**src/rtl/cordic_pkg.sv**
```systemverilog
`default_nettype none
// ============================================================================
// Module   : cordic_pkg
// Purpose  : Shared constants and the 1/K gain-compensation helper for the
//            CORDIC rotator family.
// Revision : 1.0 - initial release
// ============================================================================
package cordic_pkg;

    localparam int c_W_DEFAULT       = 16;
    localparam int c_LATENCY_DEFAULT = 8;

    // 1/K ~= 2^-1 + 2^-3 - 2^-6 - 2^-9 (~0.6074); the last two terms subtract
    localparam int c_GAIN_SH0 = 1;
    localparam int c_GAIN_SH1 = 3;
    localparam int c_GAIN_SH2 = 6;
    localparam int c_GAIN_SH3 = 9;

    // Angles are carried in hundredths of a degree
    localparam int c_ANGLE_UNIT = 100;

    // Operates on a sign-extended 32-bit value so any W up to 32 can share it.
    // Each arithmetic shift floors toward -inf. The magnitude of the result is
    // always below that of the input, so truncating back to W bits is lossless.
    function automatic logic signed [31:0] gain_comp(input logic signed [31:0] x);
        return (x >>> c_GAIN_SH0) + (x >>> c_GAIN_SH1)
             - (x >>> c_GAIN_SH2) - (x >>> c_GAIN_SH3);
    endfunction

endpackage
`default_nettype wire

```
**src/rtl/cordic_gain_comp_if.sv**
```systemverilog
`default_nettype none
// ============================================================================
// Module   : cordic_gain_comp_if
// Purpose  : Source/sink handshake and data bundle of the gain compensator.
// Revision : 1.0 - initial release
// ============================================================================
interface cordic_gain_comp_if #(
    parameter int W = 16
);
    logic         in_valid;
    logic         in_ready;
    logic [W-1:0] xr;
    logic [W-1:0] yr;
    logic         out_valid;
    logic         out_ready;
    logic [W-1:0] xo;
    logic [W-1:0] yo;
    logic         drop_err;

    // Environment side: upstream source plus downstream consumer
    modport master (
        output in_valid, xr, yr, out_ready,
        input  in_ready, out_valid, xo, yo, drop_err
    );

    // Compensator side
    modport slave (
        input  in_valid, xr, yr, out_ready,
        output in_ready, out_valid, xo, yo, drop_err
    );
endinterface
`default_nettype wire

```
**src/rtl/cordic_gain_fifo.sv**
```systemverilog
`default_nettype none
// ============================================================================
// Module   : cordic_gain_fifo
// Purpose  : Show-ahead FIFO with occupancy count for compensated samples.
// Revision : 1.0 - initial release
// ============================================================================
module cordic_gain_fifo #(
    parameter int DW    = 32,
    parameter int DEPTH = 4,
    localparam int AW   = $clog2(DEPTH),
    localparam int CW   = $clog2(DEPTH + 1)
) (
    input  wire logic          clk,
    input  wire logic          rst_n,
    input  wire logic          i_push,
    input  wire logic [DW-1:0] i_push_data,
    input  wire logic          i_pop,
    output logic      [DW-1:0] o_head_data,
    output logic      [CW-1:0] o_count
);
    logic [DW-1:0] r_mem [DEPTH];
    logic [AW-1:0] r_wr_ptr;
    logic [AW-1:0] r_rd_ptr;
    logic [CW-1:0] r_count;
    logic          w_push;
    logic          w_pop;

    // Guard against underflow, and allow a push into a full FIFO only when a
    // pop frees a slot in the same cycle
    assign w_pop  = i_pop && (r_count != '0);
    assign w_push = i_push && ((r_count != CW'(DEPTH)) || w_pop);

    assign o_head_data = r_mem[r_rd_ptr];
    assign o_count     = r_count;

    // Pointer and occupancy bookkeeping; pointers wrap naturally (power-of-two depth)
    always_ff @(posedge clk) begin
        if (!rst_n) begin
            r_wr_ptr <= '0;
            r_rd_ptr <= '0;
            r_count  <= '0;
        end else begin
            if (w_push) r_wr_ptr <= r_wr_ptr + AW'(1);
            if (w_pop)  r_rd_ptr <= r_rd_ptr + AW'(1);
            case ({w_push, w_pop})
                2'b10:   r_count <= r_count + CW'(1);
                2'b01:   r_count <= r_count - CW'(1);
                default: r_count <= r_count;
            endcase
        end
    end

    // Storage is data-only; validity is governed entirely by the count
    always_ff @(posedge clk) begin
        if (w_push) r_mem[r_wr_ptr] <= i_push_data;
    end

endmodule
`default_nettype wire

```
**src/rtl/cordic_gain_comp.sv**
```systemverilog
`default_nettype none
// ============================================================================
// Module   : cordic_gain_comp
// Purpose  : Removes the CORDIC gain from the rotator outputs, tracks sample
//            validity through the rotator latency and throttles the source
//            with credits so buffered results are never lost.
// Revision : 1.0 - initial release
// ============================================================================
module cordic_gain_comp
    import cordic_pkg::*;
#(
    parameter int W       = c_W_DEFAULT,
    parameter int LATENCY = c_LATENCY_DEFAULT,
    parameter int DEPTH   = 4
) (
    input  wire logic         clk,
    input  wire logic         rst_n,
    cordic_gain_comp_if.slave bus
);
    localparam int FW = $clog2(DEPTH + 1);
    localparam int CW = $clog2(DEPTH + LATENCY + 1);

    logic [LATENCY-1:0] r_tag;
    logic               r_drop_err;
    logic               w_accept;
    logic               w_in_ready;
    logic               w_push;
    logic               w_pop;
    logic               w_out_valid;
    logic [FW-1:0]      w_count;
    logic [CW-1:0]      w_inflight;
    logic [W-1:0]       w_xs;
    logic [W-1:0]       w_ys;
    logic [2*W-1:0]     w_head;

    // Every sample in the tag line already owns a FIFO slot (its credit)
    always_comb begin
        w_inflight = '0;
        for (int i = 0; i < LATENCY; i++) begin
            w_inflight = w_inflight + CW'(r_tag[i]);
        end
    end

    assign w_in_ready = (CW'(w_count) + w_inflight) < CW'(DEPTH);
    assign w_accept   = bus.in_valid && w_in_ready;

    // Validity marker travels alongside the rotator pipeline
    always_ff @(posedge clk) begin
        if (!rst_n) r_tag <= '0;
        else        r_tag <= {r_tag[LATENCY-2:0], w_accept};
    end

    // A sample offered without credit is discarded and flagged until reset
    always_ff @(posedge clk) begin
        if (!rst_n)                             r_drop_err <= 1'b0;
        else if (bus.in_valid && !w_in_ready)   r_drop_err <= 1'b1;
    end

    assign w_xs = W'(gain_comp(32'(signed'(bus.xr))));
    assign w_ys = W'(gain_comp(32'(signed'(bus.yr))));

    // The credit check guarantees a free slot whenever the tag line exits
    assign w_push      = r_tag[LATENCY-1];
    assign w_out_valid = (w_count != '0);
    assign w_pop       = w_out_valid && bus.out_ready;

    cordic_gain_fifo #(
        .DW    (2 * W),
        .DEPTH (DEPTH)
    ) u_fifo (
        .clk         (clk),
        .rst_n       (rst_n),
        .i_push      (w_push),
        .i_push_data ({w_xs, w_ys}),
        .i_pop       (w_pop),
        .o_head_data (w_head),
        .o_count     (w_count)
    );

    assign bus.in_ready  = w_in_ready;
    assign bus.out_valid = w_out_valid;
    assign bus.xo        = w_out_valid ? w_head[2*W-1:W] : '0;
    assign bus.yo        = w_out_valid ? w_head[W-1:0]   : '0;
    assign bus.drop_err  = r_drop_err;

endmodule
`default_nettype wire

```
**src/flat_wrapper.sv**
```systemverilog
// flat-port wrapper written by rule: the top's interface ports become plain ports
module cordic_gain_comp_flat import cordic_pkg::*;
#(
    parameter int W       = c_W_DEFAULT,
    parameter int LATENCY = c_LATENCY_DEFAULT,
    parameter int DEPTH   = 4
)
  (clk, rst_n, bus_in_valid, bus_xr, bus_yr, bus_out_ready, bus_in_ready, bus_out_valid, bus_xo, bus_yo, bus_drop_err);
  cordic_gain_comp_if #(.W(W)) bus_i ();
  input  wire logic clk;
  input  wire logic rst_n;
  input wire logic [$bits(bus_i.in_valid)-1:0] bus_in_valid;
  input wire logic [$bits(bus_i.xr)-1:0] bus_xr;
  input wire logic [$bits(bus_i.yr)-1:0] bus_yr;
  input wire logic [$bits(bus_i.out_ready)-1:0] bus_out_ready;
  output wire logic [$bits(bus_i.in_ready)-1:0] bus_in_ready;
  output wire logic [$bits(bus_i.out_valid)-1:0] bus_out_valid;
  output wire logic [$bits(bus_i.xo)-1:0] bus_xo;
  output wire logic [$bits(bus_i.yo)-1:0] bus_yo;
  output wire logic [$bits(bus_i.drop_err)-1:0] bus_drop_err;
  assign bus_i.in_valid = bus_in_valid;
  assign bus_i.xr = bus_xr;
  assign bus_i.yr = bus_yr;
  assign bus_i.out_ready = bus_out_ready;
  assign bus_in_ready = bus_i.in_ready;
  assign bus_out_valid = bus_i.out_valid;
  assign bus_xo = bus_i.xo;
  assign bus_yo = bus_i.yo;
  assign bus_drop_err = bus_i.drop_err;
  cordic_gain_comp #(.W(W), .LATENCY(LATENCY), .DEPTH(DEPTH)) u_core (.clk(clk), .rst_n(rst_n), .bus(bus_i));
endmodule
```
**config.mk**
```make
export PLATFORM = asap7
export DESIGN_NAME = cordic_gain_comp_flat
export DESIGN_NICKNAME = d
export VERILOG_FILES = /design/src/rtl/cordic_pkg.sv /design/src/rtl/cordic_gain_comp_if.sv /design/src/rtl/cordic_gain_fifo.sv /design/src/rtl/cordic_gain_comp.sv /design/src/flat_wrapper.sv
export SDC_FILE = /design/constraint.sdc
export NUM_CORES = 1
export LEC_CHECK = 0
export BUFFER_PORTS_ARGS = -buffer_cell BUFx2_ASAP7_75t_R
export CAP_MARGIN = 15
export CELL_PAD_IN_SITES_DETAIL_PLACEMENT = 1
export CELL_PAD_IN_SITES_GLOBAL_PLACEMENT = 2
export CORE_MARGIN = 3
export CORE_UTILIZATION = 40
export CORNER = TC
export CTS_CLUSTER_SIZE = 10
export DETAILED_ROUTE_END_ITERATION = 12
export HOLD_SLACK_MARGIN = 3.0
export PLACE_DENSITY = 0.79
export SKIP_CTS_REPAIR_TIMING = 1
export SYNTH_ARGS = -nofsm -noshare
export SYNTH_HDL_FRONTEND = slang
export SYNTH_SLANG_ARGS = --single-unit
```
**constraint.sdc**
```tcl
# times in ps, capacitances in fF
create_clock -name clk -period 620 [get_ports clk]
set_input_delay 0 -clock clk [delete_from_list [all_inputs] [get_ports clk]]
set_output_delay 0 -clock clk [all_outputs]
set_load 5 [all_outputs]
```
**asap7_excerpts/config.mk**
```make
# Excerpt of asap7/config.mk
# The design's config.mk overrides what is set with ?=.
export DONT_USE_CELLS          = *x1p*_ASAP7* *xp*_ASAP7*
export DONT_USE_CELLS          += SDF* ICG*
export IO_PLACER_H             ?= M4
export IO_PLACER_V             ?= M5
export PLACE_DENSITY ?= 0.60
export MIN_ROUTING_LAYER       ?= M2
export MIN_CLK_ROUTING_LAYER   ?= M4
export MAX_ROUTING_LAYER       ?= M7
```
**asap7_excerpts/tech.lef**
```lef
# Excerpt of asap7/lef/asap7_tech_1x_201209.lef
LAYER M2
  TYPE ROUTING ;
  DIRECTION HORIZONTAL ;
  WIDTH 0.018 ;
  PITCH 0.045 0.036 ;
END M2
LAYER M3
  TYPE ROUTING ;
  DIRECTION VERTICAL ;
  PITCH 0.036 ;
  WIDTH 0.018 ;
END M3
LAYER M4
  TYPE ROUTING ;
  DIRECTION HORIZONTAL ;
  PITCH 0.048 ;
  WIDTH 0.024 ;
END M4
LAYER M5
  TYPE ROUTING ;
  DIRECTION VERTICAL ;
  PITCH 0.048 ;
  WIDTH 0.024 ;
END M5
LAYER M6
  TYPE ROUTING ;
  DIRECTION HORIZONTAL ;
  PITCH 0.064 ;
  WIDTH 0.032 ;
END M6
LAYER M7
  TYPE ROUTING ;
  DIRECTION VERTICAL ;
  PITCH 0.064 ;
  WIDTH 0.032 ;
  TYPE ROUTING ;
  DIRECTION VERTICAL ;
END M7
# Excerpt of asap7/lef/asap7sc7p5t_28_R_1x_220121a.lef
SITE asap7sc7p5t
  CLASS CORE ;
  SIZE 0.054 BY 0.270 ;
END asap7sc7p5t
```
**asap7_excerpts/setRC.tcl**
```tcl
# Excerpt of asap7/setRC.tcl
# kohm/um and fF/um, for estimates until the routed wires are extracted.
set_layer_rc -layer M2 -resistance 4.62311E-02 -capacitance 1.84542E-01
set_layer_rc -layer M3 -resistance 3.63251E-02 -capacitance 1.53955E-01
set_layer_rc -layer M4 -resistance 2.03083E-02 -capacitance 1.89434E-01
set_layer_rc -layer M5 -resistance 1.93005E-02 -capacitance 1.71593E-01
set_layer_rc -layer M6 -resistance 1.18619E-02 -capacitance 1.76146E-01
set_layer_rc -layer M7 -resistance 1.25311E-02 -capacitance 1.47030E-01
set_wire_rc -signal -resistance 3.23151E-02 -capacitance 1.73323E-01
set_wire_rc -clock -resistance 5.13971E-02 -capacitance 1.44549E-01
```
**asap7_excerpts/cells.lib**
```liberty
/* Parts of the Liberty data used for synthesis and timing (excerpt, values as in the source). It
   holds, for a selection of cell families, the type with the most instances after synthesis of the
   first run. It also covers part of the worst setup path after synthesis of the first run. Delay
   tables are given for some arcs of that path, cut to the rows and columns near its slews and
   loads. Of an arc's conditions, only those that set its delay on the path are kept. All files have
   the units and conditions of the first. Everything else is left out. */
/* asap7/lib/NLDM/asap7sc7p5t_AO_RVT_TT_nldm_211120.lib.gz */
library (asap7sc7p5t_AO_RVT_TT_nldm_211120) {
  delay_model : table_lookup;
  capacitive_load_unit (1,ff);
  leakage_power_unit : "1pW";
  time_unit : "1ps";
  voltage_unit : "1V";
  input_threshold_pct_fall : 50;
  input_threshold_pct_rise : 50;
  nom_temperature : 25;
  nom_voltage : 0.7;
  output_threshold_pct_fall : 50;
  output_threshold_pct_rise : 50;
  slew_lower_threshold_pct_fall : 10;
  slew_lower_threshold_pct_rise : 10;
  slew_upper_threshold_pct_fall : 90;
  slew_upper_threshold_pct_rise : 90;
  operating_conditions (PVT_0P7V_25C) {
    process : 1;
    temperature : 25;
    voltage : 0.7;
  }
  cell (AO21x1_ASAP7_75t_R) {
    area : 0.08748;
    leakage_power () {
      value : 121.333;
    }
    pin (Y) {
      direction : output;
      function : "(A1 * A2) + (B)";
    }
    pin (A1) {
      direction : input;
      capacitance : 0.556025;
      rise_capacitance : 0.556025;
      fall_capacitance : 0.547479;
    }
    pin (A2) {
      direction : input;
      capacitance : 0.57002;
      rise_capacitance : 0.57002;
      fall_capacitance : 0.56961;
    }
    pin (B) {
      direction : input;
      capacitance : 0.570737;
      rise_capacitance : 0.56451;
      fall_capacitance : 0.570737;
    }
  }
}
/* asap7/lib/NLDM/asap7sc7p5t_INVBUF_RVT_TT_nldm_220122.lib.gz */
library (asap7sc7p5t_INVBUF_RVT_TT_nldm_211120) {
  cell (INVx1_ASAP7_75t_R) {
    area : 0.04374;
    leakage_power () {
      value : 51.1588;
    }
    pin (Y) {
      direction : output;
      function : "!A";
    }
    pin (A) {
      direction : input;
      capacitance : 0.619928;
      rise_capacitance : 0.619928;
      fall_capacitance : 0.619647;
    }
  }
}
/* asap7/lib/NLDM/asap7sc7p5t_OA_RVT_TT_nldm_211120.lib.gz */
library (asap7sc7p5t_OA_RVT_TT_nldm_211120) {
  lu_table_template (delay_template_7x7_x1) {
    variable_1 : input_net_transition;
    variable_2 : total_output_net_capacitance;
  }
  cell (OA211x2_ASAP7_75t_R) {
    area : 0.11664;
    pin (Y) {
      direction : output;
      function : "(A1 * B * C) + (A2 * B * C)";
      timing () {
        related_pin : "A2";
        timing_sense : positive_unate;
        timing_type : combinational;
        cell_fall (delay_template_7x7_x1) {
          index_1 ("20, 40");
          index_2 ("1.44, 2.88");
          values ( \
            "35.7935, 39.7477", \
            "42.454, 46.3592" \
          );
        }
      }
    }
    pin (A1) {
      direction : input;
      capacitance : 0.488092;
      rise_capacitance : 0.483123;
      fall_capacitance : 0.488092;
    }
    pin (A2) {
      direction : input;
      capacitance : 0.516908;
      rise_capacitance : 0.516651;
      fall_capacitance : 0.516908;
    }
    pin (B) {
      direction : input;
      capacitance : 0.393812;
      rise_capacitance : 0.393812;
      fall_capacitance : 0.387549;
    }
    pin (C) {
      direction : input;
      capacitance : 0.404454;
      rise_capacitance : 0.404454;
      fall_capacitance : 0.395856;
    }
  }
  cell (OA21x2_ASAP7_75t_R) {
    area : 0.10206;
    leakage_power () {
      value : 177.822;
    }
    pin (Y) {
      direction : output;
      function : "(A1 * B) + (A2 * B)";
    }
    pin (A1) {
      direction : input;
      capacitance : 0.554684;
      rise_capacitance : 0.547145;
      fall_capacitance : 0.554684;
    }
    pin (A2) {
      direction : input;
      capacitance : 0.584891;
      rise_capacitance : 0.583924;
      fall_capacitance : 0.584891;
    }
    pin (B) {
      direction : input;
      capacitance : 0.572654;
      rise_capacitance : 0.572654;
      fall_capacitance : 0.565111;
    }
  }
}
/* asap7/lib/NLDM/asap7sc7p5t_SEQ_RVT_TT_nldm_220123.lib */
library (asap7sc7p5t_SEQ_RVT_TT_nldm_220123) {
  cell (DFFHQNx1_ASAP7_75t_R) {
    area : 0.2916;
    leakage_power () {
      value : 229.737;
    }
    pin (QN) {
      direction : output;
      function : "IQN";
    }
    pin (CLK) {
      direction : input;
      capacitance : 0.474736;
      rise_capacitance : 0.474467;
      fall_capacitance : 0.474736;
    }
    pin (D) {
      direction : input;
      capacitance : 0.558822;
      rise_capacitance : 0.558822;
      fall_capacitance : 0.555706;
    }
    ff (IQN,IQNN) {
      clocked_on : "CLK";
      next_state : "!D";
    }
  }
}
/* asap7/lib/NLDM/asap7sc7p5t_SIMPLE_RVT_TT_nldm_211120.lib.gz */
library (asap7sc7p5t_SIMPLE_RVT_TT_nldm_211120) {
  lu_table_template (delay_template_7x7_x1) {
    variable_1 : input_net_transition;
    variable_2 : total_output_net_capacitance;
  }
  cell (AND3x1_ASAP7_75t_R) {
    area : 0.08748;
    pin (Y) {
      direction : output;
      function : "(A * B * C)";
      timing () {
        related_pin : "C";
        timing_sense : positive_unate;
        timing_type : combinational;
        cell_fall (delay_template_7x7_x1) {
          index_1 ("5, 10, 20");
          index_2 ("0.72, 1.44");
          values ( \
            "15.2217, 17.9227", \
            "17.0598, 19.7513", \
            "20.4921, 23.1757" \
          );
        }
      }
    }
    pin (A) {
      direction : input;
      capacitance : 0.589755;
      rise_capacitance : 0.589102;
      fall_capacitance : 0.589755;
    }
    pin (B) {
      direction : input;
      capacitance : 0.553015;
      rise_capacitance : 0.553015;
      fall_capacitance : 0.541101;
    }
    pin (C) {
      direction : input;
      capacitance : 0.55229;
      rise_capacitance : 0.55229;
      fall_capacitance : 0.539277;
    }
  }
  cell (NAND2x1_ASAP7_75t_R) {
    area : 0.08748;
    leakage_power () {
      value : 91.2355;
    }
    pin (Y) {
      direction : output;
      function : "(!A) + (!B)";
    }
    pin (A) {
      direction : input;
      capacitance : 0.990183;
      rise_capacitance : 0.990183;
      fall_capacitance : 0.953971;
    }
    pin (B) {
      direction : input;
      capacitance : 0.990331;
      rise_capacitance : 0.988843;
      fall_capacitance : 0.990331;
    }
  }
  cell (OR5x1_ASAP7_75t_R) {
    area : 0.11664;
    pin (Y) {
      direction : output;
      function : "(A) + (B) + (C) + (D) + (E)";
      timing () {
        related_pin : "B";
        timing_sense : positive_unate;
        timing_type : combinational;
        cell_fall (delay_template_7x7_x1) {
          index_1 ("5, 10, 20");
          index_2 ("0.72, 1.44, 2.88");
          values ( \
            "40.2912, 44.8073, 52.0783", \
            "41.3453, 45.8883, 53.1285", \
            "43.4673, 48.015, 55.2629" \
          );
        }
      }
    }
    pin (A) {
      direction : input;
      capacitance : 0.516661;
      rise_capacitance : 0.516661;
      fall_capacitance : 0.515297;
    }
    pin (B) {
      direction : input;
      capacitance : 0.469667;
      rise_capacitance : 0.458156;
      fall_capacitance : 0.469667;
    }
    pin (C) {
      direction : input;
      capacitance : 0.468006;
      rise_capacitance : 0.456165;
      fall_capacitance : 0.468006;
    }
    pin (D) {
      direction : input;
      capacitance : 0.468636;
      rise_capacitance : 0.457041;
      fall_capacitance : 0.468636;
    }
    pin (E) {
      direction : input;
      capacitance : 0.505944;
      rise_capacitance : 0.493509;
      fall_capacitance : 0.505944;
    }
  }
  cell (XOR2x2_ASAP7_75t_R) {
    area : 0.16038;
    pin (Y) {
      direction : output;
      function : "(A * !B) + (!A * B)";
      timing () {
        related_pin : "B";
        timing_sense : negative_unate;
        timing_type : combinational;
        when : "A";
        cell_rise (delay_template_7x7_x1) {
          index_1 ("5, 10");
          index_2 ("1.44, 2.88");
          values ( \
            "32.5345, 36.3248", \
            "34.2749, 38.0655" \
          );
        }
      }
    }
    pin (A) {
      direction : input;
      capacitance : 0.920837;
      rise_capacitance : 0.839147;
      fall_capacitance : 0.920837;
    }
    pin (B) {
      direction : input;
      capacitance : 0.972031;
      rise_capacitance : 0.972031;
      fall_capacitance : 0.964337;
    }
  }
}
```
Word level (Yosys, flattened, before mapping)

Memories as Yosys holds them, arrays and structs flattened. A register that Yosys moved wholly into a read port is not among the register bits.
Cells that the tools add are included.

Register bits: 16
Bits in writable memories: 128
Output and inout bits: 35
Word-level logic and storage cells: 44
Memories: 1

Memories:

| memory              | depth | bits a word | read ports | clocked after Yosys merged registers in | write ports | line                   | text |
|---|---|---|---|---|---|---|---|
| u_core.u_fifo.r_mem | 4     | 32          | 1          | 1                                       | 1           | cordic_gain_fifo.sv:21 | `logic [DW-1:0] r_mem [DEPTH];` |

Add/subtract/negate cells: 18
$lt $le $gt $ge: 1
Equal/unequal tests: 3
Muxes and demuxes: 7
Reductions and logical operators: 9

Operators by type and width:

| kind                                                                  | count |
|---|---|
| 15-bit by 13-bit adder with 16-bit output                             | 2 |
| 16-bit 2-to-1 mux                                                     | 2 |
| 16-bit by 10-bit subtractor with 16-bit output                        | 2 |
| 16-bit by 7-bit subtractor with 16-bit output                         | 2 |
| 4-bit by 1-bit adder with 4-bit output                                | 6 |
| 3-bit case mux with 2 select lines                                    | 1 |
| 1-bit logical AND                                                     | 5 |
| 2-bit by 1-bit adder with 2-bit output (second input constant)        | 2 |
| 3-bit by 4-bit adder with 4-bit output                                | 1 |
| 4-bit by 3-bit < comparator with 1-bit output (second input constant) | 1 |
| 2-bit 2-to-1 mux                                                      | 2 |
| 3-bit by 1-bit adder with 3-bit output (second input constant)        | 1 |
| 3-bit inequality test (second input constant)                         | 1 |
| 3-bit nonzero test                                                    | 1 |
| 3-bit by 1-bit subtractor with 3-bit output (second input constant)   | 1 |
| 1-bit by 1-bit adder with 2-bit output                                | 1 |
| 2-bit by 1-bit == test with 1-bit output (second input constant)      | 1 |
| 2-bit == test (second input constant)                                 | 1 |
| 1-bit 2-to-1 mux                                                      | 2 |
| 2-bit nonzero test                                                    | 1 |
| 1-bit zero test                                                       | 1 |
| 1-bit logical OR                                                      | 1 |

Longest topological paths before layout

Gate-level depths: netlist of the first run.

Depth after elaboration: 11
Gate-level depth with buffers: 13

Cells and area by module

Synthesis of the first run repeated with hierarchy kept, for this count alone.

Cell total of the unflattened synthesis: 1180
Area, all modules: 139.910 µm²

By module, submodules not included:

| module           | instances | cells each | area an instance (µm²) |
|---|---|---|---|
| cordic_gain_fifo | 1         | 786        | 94.726 |
| cordic_gain_comp | 1         | 394        | 45.183 |

Worst setup path before layout of the first run

No wires, ideal clock.

Kind: input -> register
Start: input bus_yr[1]
End: memory u_core.u_fifo.r_mem[1][12]
Library setup time: 20.0 ps
Data arrival time: 433.6 ps
Required time: 600.0 ps
Slack: 166.4 ps
Stages on the path: 13
Buffers on the path: 0
Cells stage by stage: INVx1 > FAx1 > FAx1 > INVx1 > NAND2x1 > FAx1 > INVx1 > OA211x2 > OR5x1 > AO21x1 > AND3x1 > XOR2x2 > AO21x1

Word-level cells in the longest chain between the ends: 3

RTL lines:

| item                                           | line                   | text |
|---|---|---|
| start: declaration                             | flat_wrapper.sv:14     | `input wire logic [$bits(bus_i.yr)-1:0] bus_yr;` |
| 15-bit by 13-bit adder with 16-bit output      | cordic_pkg.sv:26       | `return (x >>> c_GAIN_SH0) + (x >>> c_GAIN_SH1)` |
| 16-bit by 10-bit subtractor with 16-bit output | cordic_pkg.sv:27       | `- (x >>> c_GAIN_SH2) - (x >>> c_GAIN_SH3);` |
| 16-bit by 7-bit subtractor with 16-bit output  | cordic_pkg.sv:27       |  |
| end: declaration                               | cordic_gain_fifo.sv:21 |  |

Every way passes these cells.

Worst setup path in the final report of the first run

Start: register u_core.r_tag[0]
End: output bus_in_ready

Word-level cells in the longest chain between the ends: 9

RTL lines:

| item                                                | line                   | text |
|---|---|---|
| start: declaration                                  | cordic_gain_comp.sv:23 | `logic [LATENCY-1:0] r_tag;` |
| start signal: assignment                            | cordic_gain_comp.sv:50 | `else r_tag <= {r_tag[LATENCY-2:0], w_accept};` |
| 1-bit by 1-bit adder with 2-bit output              | cordic_gain_comp.sv:40 | `w_inflight = w_inflight + CW'(r_tag[i]);` |
| 4-bit by 1-bit adder with 4-bit output (6 in a row) | cordic_gain_comp.sv:40 |  |
| 3-bit by 4-bit adder with 4-bit output              | cordic_gain_comp.sv:44 | `assign w_in_ready = (CW'(w_count) + w_inflight) < CW'(DEPTH);` |
| 4-bit by 3-bit < comparator with 1-bit output       | cordic_gain_comp.sv:44 |  |
| end: declaration                                    | flat_wrapper.sv:16     | `output wire logic [$bits(bus_i.in_ready)-1:0] bus_in_ready;` |

Every way passes these cells.

The excerpt's cells in the synthesized netlist of the first run

Cells by type:

| library cell     | count | area (µm²) |
|---|---|---|
| DFFHQNx1         | 146   | 42.574 |
| NAND2x1          | 142   | 12.422 |
| INVx1            | 139   | 6.080 |
| OA21x2           | 101   | 10.308 |
| AO21x1           | 78    | 6.823 |
| OA211x2          | 72    | 8.398 |
| XOR2x2           | 26    | 4.170 |
| AND3x1           | 23    | 2.012 |
| OR5x1            | 1     | 0.117 |
| other types (24) | 363   | 41.786 |
| all cells        | 1091  | 134.690 |

Slew, load and delay along the worst setup path after synthesis of the first run

No wires, ideal clock.

Kind: input -> register
Arrival at the input port: 0.0 ps

Arcs:

| library cell | arc     | edge in and out | input transition (ps) | fanout | load capacitance (fF) | cell delay (ps) |
|---|---|---|---|---|---|---|
| INVx1        | A->Y    | fall->rise      | 0.0                   | 1      | 1.82                  | 9.6 |
| FAx1         | A->SN   | rise->fall      | 17.8                  | 2      | 2.42                  | 73.5 |
| FAx1         | CI->CON | fall->rise      | 55.1                  | 3      | 4.00                  | 60.8 |
| FAx1         | CON->SN | rise->fall      | 92.3                  | 1      | 0.62                  | 23.9 |
| INVx1        | A->Y    | fall->rise      | 35.8                  | 2      | 1.54                  | 20.1 |
| NAND2x1      | B->Y    | rise->fall      | 23.0                  | 1      | 1.83                  | 15.0 |
| FAx1         | A->CON  | fall->rise      | 17.9                  | 2      | 1.56                  | 30.0 |
| INVx1        | A->Y    | rise->fall      | 61.2                  | 2      | 1.06                  | 18.0 |
| OA211x2      | A2->Y   | fall->fall      | 20.4                  | 2      | 1.02                  | 34.8 |
| OR5x1        | B->Y    | fall->fall      | 14.8                  | 3      | 2.13                  | 50.4 |
| AO21x1       | A2->Y   | fall->fall      | 26.4                  | 1      | 0.54                  | 24.1 |
| AND3x1       | C->Y    | fall->fall      | 9.0                   | 1      | 0.96                  | 17.6 |
| XOR2x2       | B->Y    | fall->rise      | 9.9                   | 4      | 2.25                  | 36.4 |
| AO21x1       | A2->Y   | rise->rise      | 16.1                  | 1      | 0.56                  | 19.4 |

Data arrival time: 433.6 ps
Required time: 600.0 ps
Slack: 166.4 ps

==> results of run 1 <==
[sequential cells by signal, indices dropped and copies added (netlist names), named ones only]
| name | cells |
|---|---|
| u_core.u_fifo.r_wr_ptr | 2 |
| u_core.u_fifo.o_count | 3 |
| u_core.bus.drop_err | 1 |
| u_core.u_fifo.r_rd_ptr | 2 |
| u_core.u_fifo.r_mem | 128 |
| u_core.r_tag | 8 |
[per-stage QoR]
stage          hold WS [ps]  total power [W]  setup WS [ps]  utilization [%]  instance area (sq um)
2_1_floorplan         1.852        0.0007790          166.4                -                  134.7
3_3_place_gp          21.23        0.0008278          103.3            42.34                  140.2
3_5_place_dp          21.31        0.0008299          102.0            42.34                  140.2
4_1_cts              -72.38         0.001134          96.88            44.31                  146.7
5_1_grt               3.208         0.001170          78.35            44.88                  148.6
6_report              4.560         0.001130          107.0            44.88                  148.6
[logic make-up (layout without fill, tap and decap cells)]
group | count (synthesis) | after routing | synth area share (%)
and+or+nand+nor | 325 | 325 | 21.27
AOI/OAI and AO/OA | 299 | 299 | 23.49
buffers and inverters | 197 | 274 | 7.696
DFF | 146 | 146 | 31.61
adders and majority gates | 62 | 62 | 8.530
xor gates and xnor gates | 62 | 62 | 7.404
[final timing paths]
check                        startpoint                          to  slack, ps  cells after the start
max                     u_core.r_tag[0]                bus_in_ready        107                      9
max reg2reg             u_core.r_tag[0]         u_core.bus.drop_err        163                     11
min reg2reg  u_core.u_fifo.r_mem[3][27]  u_core.u_fifo.r_mem[3][27]         53                      1
min                           bus_yr[2]   u_core.u_fifo.r_mem[2][1]          5                      4
[synthesized netlist by cell type, types with 16 or more instances]
library cell and n:
XOR2x2 26, DFFHQNx1 146, AOI21x1 20, AND3x1 23
NOR2x1 44, XNOR2x2 34, OR3x1 16, AO21x1 78
INVx1 139, OA21x2 101, NAND2x1 142, OR2x2 19
OA211x2 72, BUFx2 54, FAx1 46, AND2x2 68
MAJx2 16
[worst reg2reg max path, delay by kind of cell, from the launching register on]
kind	cells	stage delay (ps)
AO/OA/AOI/OAI	4	107
XOR/XNOR	1	45
buffers and inverters	2	37
adder cells (fa/ha/maj)	3	170
flip-flops	1	68
AND/OR/NAND/NOR	1	20
[area by class of cell]
cell class / count / area share [%]
Tap cell: 134 / 2.629
Multi-Input combinational cell: 748 / 55.01
Clock buffer: 23 / 3.502
Clock inverter: 9 / 0.8830
Sequential cell: 146 / 28.67
Timing Repair Buffer: 103 / 5.219
Inverter: 139 / 4.091
[power by group]
part           leakage [nW]  switching [W]  internal, W
sequential             32.3      0.0000356     0.000363
combinational          93.4       0.000201     0.000221
clock                  9.03       0.000123     0.000186
[per-layer routing]
metal | GRT usage [%] | up-vias | routed length (microns)
M3 | 11.41 | 284 | 1341
M1 | - | 3596 | -
M5 | 1.467 | 0 | 87
M2 | 13.58 | 5062 | 1242
M4 | 1.735 | 63 | 185
M7 | 0 | - | 0
M6 | 0 | 0 | 0
==> results, run 1 <==
- For this run, the total global-route usage over all layers was measured as just under 6%.
- The run finished with clean final reports.
- Of the post-synthesis cell area, the dominant cell type holds approximately a third.
- Traced cell by cell, the critical path runs through XNOR2x2 -> FAx1 -> FAx1 -> INVx1 -> FAx1 -> OA21x2 -> AO21x1 -> OA211x2 -> BUFx2.
- In the final layout, flip-flops and latches occupy between 40 and 50 sq um.
- The kind of start point of the critical path is a register.
- The number of maximum-capacitance violations is 0.
- The floorplan step set the die height to 24.35 microns.
- The time the final worst path needs with I/O delays and setup is ~510 ps.
- Setup repair after global routing left no endpoint under its margin.
- At the worst endpoint, the required time is ~620 ps.
- In this run the number of H-tree levels came out at 4.
- The initial standard-cell utilization of the core is 40.67%.
- After detailed routing, the number of vias per cell comes to 6.916.
- The count of filler cells inserted in the layout is approximately 2200.
- The signal arrival time at the worst endpoint is between 500 and 600 ps.
- The later pin in the worst-skew pair is clocked with a latency of between 80 and 90 ps.
- The residual overflow from global routing is 0.
- Synthesis produced a netlist with a net count of around 1200.
- The number of different library cells used by synthesis comes to 33.
- Among all flip-flop cells after synthesis, the most frequent one is DFFHQNx1.
- The remaining design rule violation count is 0.
- The repair_antennas step left the layout with diodes totalling 0.
- The total area inside the core boundary comes to between 300 and 400 sq um.
- Input and output buffers added on the ports amount to 68.
- For this run, the top clock speed supported by timing is roughly 1.9 GHz.
- Across the VDD grid, the largest voltage drop is about 2600 uV.
- STA classifies the critical path endpoint as a primary output.
- The signed area change from the synthesized netlist to the final layout is 10.34%.
- In this run the worst path has a maximum fanout of 4.
- After the last flow step, the layout net total stands at roughly 1200.
- The finished layout holds 1302 standard cells, fillers aside.
- The detail route stage leaves a number of antenna-violating nets equal to 0.
- The placed instance count is about 1200.
- The routed via count is 9005.
- The setup TNS after final layout is 0 ps.
- The HPWL after detailed placement is approximately 2.0 mm.
- The worst pin sits at a relative slew slack of between 20% and 30%.
- The total count of max-transition violations in the final report is 0.
- The number of global-route vias before repair is 8429.
- The floorplan has 67 rows.
- After synthesis, the cell types taking the most area are DFFHQNx1, NAND2x1, OA21x2.
- The floorplan step defined a die boundary enclosing 592.9 sq um.
- In this run the mean area of a mapped cell was about 0.12 sq um.
- The clock tree from TritonCTS is built.
- For this design the ratio of total power to cell area is ~7600 nW/um^2.
- The number of hold-slack violations in the final timing report was 0.
- The violation count after the first detailed-routing iteration is around 230.
- The maximum clock insertion buffer count is 2.
- Entering global routing, the biggest net connects roughly 100 pins.
- The number of synthesis warnings is 1.
- The critical path contains buffers and inverters numbering 2 combined.
- At the end of routability-driven placement, the weighted congestion stood at 0.5299.
- For this run, the slowest stage of the critical path takes a little under 70 ps.
- Counting stages on the worst path, the most repeated cell is FAx1.
- After detailed routing, the average wire length per cell comes to approximately 2.2 microns.
- The kind of critical path is register to primary output.
- Setup violations remaining at the end of the flow were counted as 0.
- The top cell types in the final layout, fill and taps aside, are DFFHQNx1, NAND2x1, INVx1, OA21x2, BUFx2.
- The number of top-level pins is a little over 70.
- The horizontal die dimension is around 24 microns.
- The count of mapped cells out of synthesis is roughly 1100.
- The first global-routing pass estimated roughly 4.4 mm of wire.
- The largest clock skew in the final design is a little under 5 ps.
- The cell taking the most area after synthesis is DFFHQNx1.
- After clock tree synthesis, the clock-pin slew on the worst setup and hold paths is ~16 ps.
- The fraction of the yosys area taken by sequential cells is 31.61%.
- Buffers inserted during clock tree synthesis total 17.
- After synthesis the cells add up to approximately 130 sq um.
- The part of the cycle the worst path needs is 82.73%.
- The library cell used most frequently in the layout, excluding fill and tap cells, is DFFHQNx1.
- The fraction of registers with async set or reset after synthesis is 0%.
- The transition time at the pin with the least slew margin is 236.1 ps.
- Wires add up to approximately 2.9 mm.
- For this run, the detailed router's first-pass iteration total came to 4.
- The worst hold-check path type is input pin to register.
- The tree is rooted in a BUFx4.
- The leakage power is 134.8 nW.
- In the final layout, the share of cells above drive strength 1 is between 40 and 50%.
- The synthesized design contains about 150 register bits.
- The total area of multi-input combinational cells is roughly 82 sq um.
- For this design, the slowest cell found on the critical path is DFFHQNx1.
- In this design, the largest share of critical-path delay is due to adder cells.
- Counting every sink on the clock net gives 146.
No activity file was read; power rests on OpenSTA's default activity.
==> run 2: changes to the inputs <==
- ABC_AREA: unset -> 1
- PLACE_DENSITY: 0.79 -> 0.77
- clock period: 620 -> 540 ps (I/O delays scaled with it)
==> results, run 2 <==
- The number of synthesis warnings is 1.
- The pin count of the biggest net entering global routing is between 60 and 70.
- For this configuration, the core starts out at a cell density of around two fifths.
- For this run, the post-layout net count is ~1200.
- The routed via count is approximately 9000.
- The die covers between 600 and 700 sq um.
- The number of detailed-route iterations in the first pass is 4.
- Dividing the synthesized area by the synthesized cell count gives 0.1313 sq um.
- The flip-flop count of the largest register, all copies and words added is around 130.
- The time the final worst path needs with I/O delays and setup is 495.9 ps.
- CTS built an H-tree with a depth of 4.
- The smallest setup slack after layout is between 40 and 50 ps.
- The per-cell routed wire length is about 2.3 microns.
- The remaining design rule violation count is 0.
- The highest attainable clock frequency is roughly 2.0 GHz.
- The remaining number of nets flagged by the antenna check after routing is 0.
- The setup path with the least slack is of type register to primary output.
- The final critical path takes up between 90% and 100% of the cycle.
- The worst hold path depth is 4.
- For this run, the slowest stage of the critical path takes 64 ps.
- Clock-pin slew was measured on the worst setup and hold paths at 17 ps.
- The synthesized design contains 146 register bits.
- Across the run, the number of max-cap violations was 0.
- Global routing used 5.920% of the available tracks across all layers.
- The most common cell after layout, fill and taps aside is AOI21x1.
- The global-route wire length before repair is around 4.6 mm.
- Clock tree synthesis inserted a total of 17 buffers.
- The sort of element at the end of the critical path is a primary output.
- The depth of the worst register-to-register path is 11.
- In this run the critical register-to-register path is captured at u_core.bus.drop_err.
- The count of unique library cells instantiated by Yosys is 28.
- After detailed routing, the total wire length is about 3.0 mm.
- At the worst endpoint, the arrival time is between 400 and 500 ps.
- The flow ran to the end, and the final reports show no timing, DRC or antenna violations.
- Along the worst path, the maximum fanout reaches 3.
- Before CTS, the worst setup slack after placement is 79.22 ps.
- In this run the worst setup path begins at u_core.r_tag[0].
- Once placement completed, the tool counted placed cells totaling ~1200.
- The largest individual stage delay along the critical path comes from the cell DFFHQNx1.
- The transition time at the pin with the least slew margin is around 240 ps.
- Routability-driven placement finished with a final weighted congestion of around 0.54.
- The origin of the critical flop-to-flop path is u_core.r_tag[0].
- For hold timing, the worst endpoint is u_core.u_fifo.r_mem[0][0].
- The startpoint identified for the worst hold timing path is bus_yr[9].
- Of all flip-flops after synthesis, the portion carrying an async set or reset was 0%.
- STA puts the critical path data required time at ~540 ps.
- Counting instances in the post-synthesis netlist gives the leading cell types as AOI21x1, AO21x1, DFFHQNx1.
- The number of top-level pins is 71.
- After synthesis, the largest area contributor takes up between 30% and 40% of total cell area.
- The signal on the critical path passes through XNOR2x2 -> FAx1 -> FAx1 -> INVx1 -> FAx1 -> OR3x1 -> NAND3x1 -> NOR2x1 -> BUFx2.
- The cell taking the most area after synthesis is DFFHQNx1.
- The largest clock skew in the final design is 5.473 ps.
- Summing the sequential cell areas from Yosys gives ~31% of the chip area.
- The setup TNS after final layout is 0 ps.
- The number of hold-slack violations in the final timing report is 0.
- The maximum vdd drop is between 2000 and 2500 uV.
- The residual overflow from global routing is 0.
- The cell type with the highest occurrence count on the critical path is FAx1.
- In the final layout, the share of cells above drive strength 1 is between 20% and 30%.
- The placeable core region is between 300 and 400 sq um.
- The worst setup path is launched from a register.
- The cell area after synthesis is around 140 sq um.
- Counting flops per register, the top entry is u_core.u_fifo.r_mem.
- The violation count after the first detailed-routing iteration is about 120.
- Counting along the longest clock path gives a buffer depth of 2.
- The count of input and output buffers is 68.
- The number of global-route vias before repair is ~8600.
- The number of antenna diodes in the final layout is 0.
- Setup repair after global routing left no endpoint under its margin.
- The signed area change from the synthesized netlist to the final layout is 9.592%.
- The most used flip-flop cell after synthesis is DFFHQNx1.
- The horizontal die dimension is approximately 25 microns.
- By area the synthesized netlist is led by DFFHQNx1, AOI21x1, AO21x1.
- The count of standard-cell rows is 68.
- The setup check on the worst reg-to-reg path leaves a slack of ~100 ps.
- The floorplan step set the die height to 24.64 microns.
- After detailed routing, the number of vias per cell comes to around 7.
- Once detailed placement completed, the half-perimeter wirelength came to 2.168 mm.
- The total count of max-transition violations in the final report is 0.
- The power density relative to cell area is 8987 nW/um^2.
- TritonCTS built the clock tree.
- The worst pin sits at a relative slew slack of approximately a quarter.
- The synthesized netlist net count is 1140.
- CTS placed an instance of BUFx4 at the clock tree root.
- The count of mapped cells out of synthesis is 1058.
- The final number of setup-violating endpoints is 0.
- The count of placed standard cells in the final layout, fillers left out is roughly 1300.
- In this run the static leakage power is 131.2 nW.
- The clock net sink count is 146.
- The most instantiated library cell after synthesis is AOI21x1.
- The worst hold-check path type is input pin to register.
- In the layout the commonest cells are AOI21x1, AO21x1, DFFHQNx1, AND2x2, BUFx2.
- For the worst-skew pair, the clock arrives at the later sink with an insertion delay of 85 ps.
run 2: cell count changes after synthesis, sizes merged, moves of 53 or more:
| cell | change |
|---|---|
| OA21 | -96 |
| NAND2 | -80 |
| AOI21 | +140 |
| OAI21 | +53 |
| OA211 | -72 |
| AO21 | +70 |
| INV | -57 |
run 2: stage by stage:
stage | area (sq um) | hold WS [ps] | total power [W] | util, %
6_report | 152.3 | 5.006 | 0.001368 | 44.64
5_1_grt | 152.3 | 3.020 | 0.001422 | 44.64
4_1_cts | 150.4 | -69.31 | 0.001381 | 44.11
3_5_place_dp | 143.8 | 23.86 | 0.001066 | 42.16
3_3_place_gp | 143.8 | 23.71 | 0.001064 | 42.16
2_1_floorplan | 138.9 | 2.572 | 0.0009700 | -
run 2: metal layers:
| layer | track usage, % | wire, microns |
|---|---|---|
| M7 | 0 | 0 |
| M5 | 1.390 | 84 |
| M2 | 12.93 | 1214 |
| M6 | 0 | 0 |
| M4 | 1.688 | 172 |
| M3 | 12.49 | 1522 |
run 2: how the worst max path moves through the flow:
stage	endpoint	depth (start not counted)
final	bus_in_ready	9
after global routing	bus_in_ready	9
after CTS	bus_in_ready	9
after detailed placement	u_core.u_fifo.r_mem[1][31]	13
after global placement	u_core.u_fifo.r_mem[1][31]	13
after floorplan	u_core.r_tag[0]	9
run 2: kinds of logic after synthesis:
| family | Yosys count | synth area share (%) |
|---|---|---|
| AOI/OAI and AO/OA | 383 | 28.93 |
| xor gates and xnor gates | 71 | 8.196 |
| adders and majority gates | 47 | 6.853 |
| buffers and inverters | 133 | 6.328 |
| DFF | 146 | 30.64 |
| and+or+nand+nor | 278 | 19.05 |
run 2: cell type report:
class,count,area (sq um)
Sequential cell,146,42.59
Fill cell,2171,188.8
Multi-Input combinational cell,779,87.57
Clock buffer,18,3.805
Tap cell,136,3.966
Timing Repair Buffer,103,7.713
Clock inverter,14,2.858
Inverter,82,3.762
run 2: worst max-delay path, delay by kind of cell, from the launching register on:
family	cells	cell delay [ps]
adders and majority gates	3	170
and+or+nand+nor	3	81
DFF	1	64
buffers and inverters	2	50
xor gates and xnor gates	1	44
run 2: power breakdown:
group / total (W) / switching [W] / internal (W)
Combinational: 0.000624 / 0.000373 / 0.000251
Sequential: 0.000425 / 0.0000263 / 0.000398
Clock: 0.000320 / 0.000154 / 0.000166
Total: 0.00137 / 0.000553 / 0.000815
==> run 3: changes to the inputs <==
- PLACE_DENSITY: 0.77 -> 0.78
- SYNTH_HIERARCHICAL: unset -> 1
- SYNTH_MINIMUM_KEEP_SIZE: unset -> 0
==> results, run 3 <==
- The run finished with clean final reports.
- After clock tree synthesis, the clock-pin slew on the worst setup and hold paths is 17 ps.
- Based on the critical path, the design can be clocked at up to around 2.1 GHz.
- The most instantiated library cell after synthesis is NAND2x1.
- The remaining design rule violation count is 0.
- The number of top-level pins is roughly 70.
- TritonCTS built the clock tree.
- The horizontal die dimension is about 25 microns.
- The signal arrival time at the worst endpoint is 484 ps.
- The worst hold path depth is 4.
- The cell count after synthesis came out at between 1000 and 1500.
- The fraction of registers with async set or reset after synthesis is 0%.
- At the pin with the least slew margin, the transition time is between 150 and 200 ps.
- Adding up every negative setup slack in the final design gives 0 ps.
- The first routing iteration left approximately 160 violations.
- The number of hold-slack violations in the final timing report came to 0.
- Per report_power, the combinational group accounts for about two fifths of the total.
- The count of nets left with antenna violations once routing finished came out at 0.
- After synthesis, the mean cell area works out to between 0.1 and 0.15 sq um.
- The synthesized netlist net count is 1220.
- Setup violations remaining at the end of the flow were counted as 0.
- Counting distinct cell types in the post-synthesis netlist gives 34.
- The maximum vdd drop is about 2600 uV.
- STA classifies the critical path startpoint as a register.
- The register with the most flip-flops in the layout has between 100 and 150 of them.
- The number of cells on the worst reg-to-reg path is 11.
- The startpoint identified for the worst hold timing path is bus_yr[6].
- The tightest slew margin relative to the limit is 38.98%.
- Max-cap violations in this run came to 0.
- The total count of max-transition violations in the final report is 0.
- Dividing the detail-routed wire length by the instance count gives slightly above 2 microns.
- Registers take roughly 43 sq um.
- The leakage power is approximately 140 nW.
- Of all cell types, the one taking the most synthesized area is DFFHQNx1.
- The area share of the largest cell type after synthesis is 29.76%.
- In this run the core area contains 69 standard-cell rows.
- The power density relative to cell area is ~8400 nW/um^2.
- After synthesis, the most frequently instantiated cells are NAND2x1, DFFHQNx1, AO21x1.
- The die is 24.91 microns tall.
- Across all register-to-register paths, the minimum setup slack is about 91 ps.
- The critical path is of the register to primary output type.
- In this run the worst path has a maximum fanout of 2.
- Of the cells placed in the final design, the portion with a size suffix greater than 1 is 33.66%.
- Setup repair after global routing left no endpoint under its margin.
- The time the final worst path needs with I/O delays and setup is a little under 500 ps.
- The sequential power share is 34.0%.
- The via-per-instance ratio is 6.672.
- Counting the fill cells in the layout gives 2285.
- The multi-input combinational cells in the finished layout cover a total of just under 90 sq um.
- The M3 wire length is approximately 1.4 mm.
- The global-route wire length before repair is between 4 and 5 mm.
- The worst register-to-register path ends at u_core/u_fifo/r_mem[3][15].
- The clock tree root driver cell is BUFx4.
- The maximum level of the CTS H-tree is 4.
- In this run the standard cell core region covers 351.1 sq um.
- The die covers 620.6 sq um.
- After synthesis the cells add up to 143.1 sq um.
- The routed design uses around 150 microns of M4 wire.
- The worst register-to-register path begins at u_core/u_fifo/o_count[0].
- The min-delay analysis places its worst path in the category input pin to register.
- At the end of routability-driven placement, the weighted congestion stood at ~0.55.
- Data on the critical path is required at its endpoint by ~540 ps.
- The clock network accounts for ~25% of the total power.
- The number of global-route vias before repair is a little under 9000.
- The pin count of the biggest net entering global routing is between 60 and 70.
- The fraction of the yosys area taken by sequential cells is between 20% and 30%.
- The detailed-placement wirelength estimate is between 2 and 2.5 mm.
- The final-stage net count is roughly 1300.
- The overall fraction of global-route tracks in use is under 10%.
- The clock latency reported for the late side of the worst-skew pair is 85 ps.
- The dominant synthesized flop cell is DFFHQNx1.
- The maximum clock insertion buffer count is 2.
- The detailed-routing wirelength on M2 is approximately 1.2 mm.
- The Yosys step of the flow raised 34 warnings.
- The residual overflow from global routing is 0.
- Net switching is 36.54% of the power.
- On the final layout, the worst clock skew is approximately 5.3 ps.
- Ranked by flip-flop count, first place goes to u_core/u_fifo/r_mem.
- The number of buffers added by the clock tree synthesis step is 17.
- The endpoint of the worst hold path is u_core/u_fifo/r_mem[3][0].
- The total wire length is 2.832 mm.
- The part of the cycle the worst path needs is approximately 90%.
- The placed instance count is 1311.
- The internal power of the cells is ~0.00083 W.
- The initial standard-cell utilization of the core is between 40% and 50%.
- The repair_antennas step left the layout with diodes totalling 0.
- The finished layout holds 1368 standard cells, fillers aside.
- The most common cell after layout, fill and taps aside is NAND2x1.
- The number of storage elements in the synthesis netlist is 146.
- By area the synthesized netlist is led by DFFHQNx1, NAND2x1, OA21x2.
- The routed via count is 9127.
- The count of input and output buffers is ~70.
- The top cell types in the final layout, fill and taps aside, are NAND2x1, DFFHQNx1, AO21x1, OA21x2, INVx1.
- The switching power is about 0.00048 W.
- The clock net sink count is about 150.
- The worst setup path is captured at a primary output.
- Relative to the synthesized area, the layout overhead comes to 9.560%.
- The number of detailed-route iterations in the first pass is 2.
-- run 3: kinds of logic (layout without fill, tap and decap cells) --
logic type / after synthesis / in the layout / share of synthesized area, %
AO/OA/AOI/OAI: 362 / 362 / 25.50
AND/OR/NAND/NOR: 350 / 350 / 22.72
buffers and inverters: 168 / 260 / 8.021
flip-flops: 146 / 146 / 29.76
XOR/XNOR: 65 / 65 / 7.348
adder cells (fa/ha/maj): 47 / 47 / 6.655
-- run 3: how the worst max path moves through the flow --
| stage | cells after the start | end | startpoint | slack (ps) |
|---|---|---|---|---|
| 6_report | 10 | bus_in_ready | u_core/r_tag[1] | 56 |
| 5_1_grt | 10 | bus_in_ready | u_core/r_tag[1] | 24 |
| 4_1_cts | 10 | bus_in_ready | u_core/r_tag[1] | 48 |
| 2_1_floorplan | 12 | u_core/u_fifo/r_mem[1][9] | bus_yr[1] | 124 |
| 3_5_place_dp | 15 | u_core/u_fifo/r_mem[3][13] | bus_yr[1] | 66 |
| 3_3_place_gp | 15 | u_core/u_fifo/r_mem[3][13] | bus_yr[1] | 70 |
-- run 3: cell type report --
class | instances | area share [%]
sequential | 146 | 27.17
inverter | 119 | 3.451
timing repair buffer | 109 | 5.330
multi-input combinational | 824 | 56.79
clock inverter | 13 | 2.214
clock buffer | 19 | 2.474
tap | 138 | 2.567
-- run 3: power groups by stage --
| stage | Clock, W | Combinational [W] | Sequential (W) |
|---|---|---|---|
| detailed placement | 0 | 0.000544 | 0.000457 |
| CTS | 0.000328 | 0.000546 | 0.000446 |
| finish | 0.000324 | 0.000542 | 0.000446 |
| floorplan | 0 | 0.000481 | 0.000454 |
| global route | 0.000339 | 0.000574 | 0.000449 |
| global placement | 0 | 0.000541 | 0.000457 |
-- run 3: through the flow --
| step | hold slack, ps | worst slack, ps | utilization, % | area, sq um | total power [W] |
|---|---|---|---|---|---|
| after global routing | 3.431 | 24.40 | 44.64 | 156.7 | 0.001362 |
| after detailed placement | 23.05 | 66.07 | 42.03 | 147.6 | 0.001001 |
| final | 5.862 | 56.10 | 44.64 | 156.7 | 0.001312 |
| after floorplan | 0.8696 | 124.3 | - | 143.1 | 0.0009351 |
| after global placement | 24.01 | 69.90 | 42.03 | 147.6 | 0.0009975 |
| after CTS | -70.56 | 48.03 | 44.12 | 154.9 | 0.001320 |
-- run 3: layer usage --
metal	vias to the layer above	share of wire, %	track usage, %
M1	3701	-	-
M2	5131	44	13.13
M3	225	48	10.95
M4	66	5.3	1.555
M5	4	3.0	1.436
M6	0	0	0
M7	-	0	0
-- run 3: critical path, stage by stage (launching register included) --
cell and delay [ps]:
DFFHQNx1 66, FAx1 67, FAx1 51, INVx1 19, FAx1 61, OA21x2 37
AOI21x1 16, NAND2x1 13, NAND2x1 18, NOR2x1 18, BUFx2 30
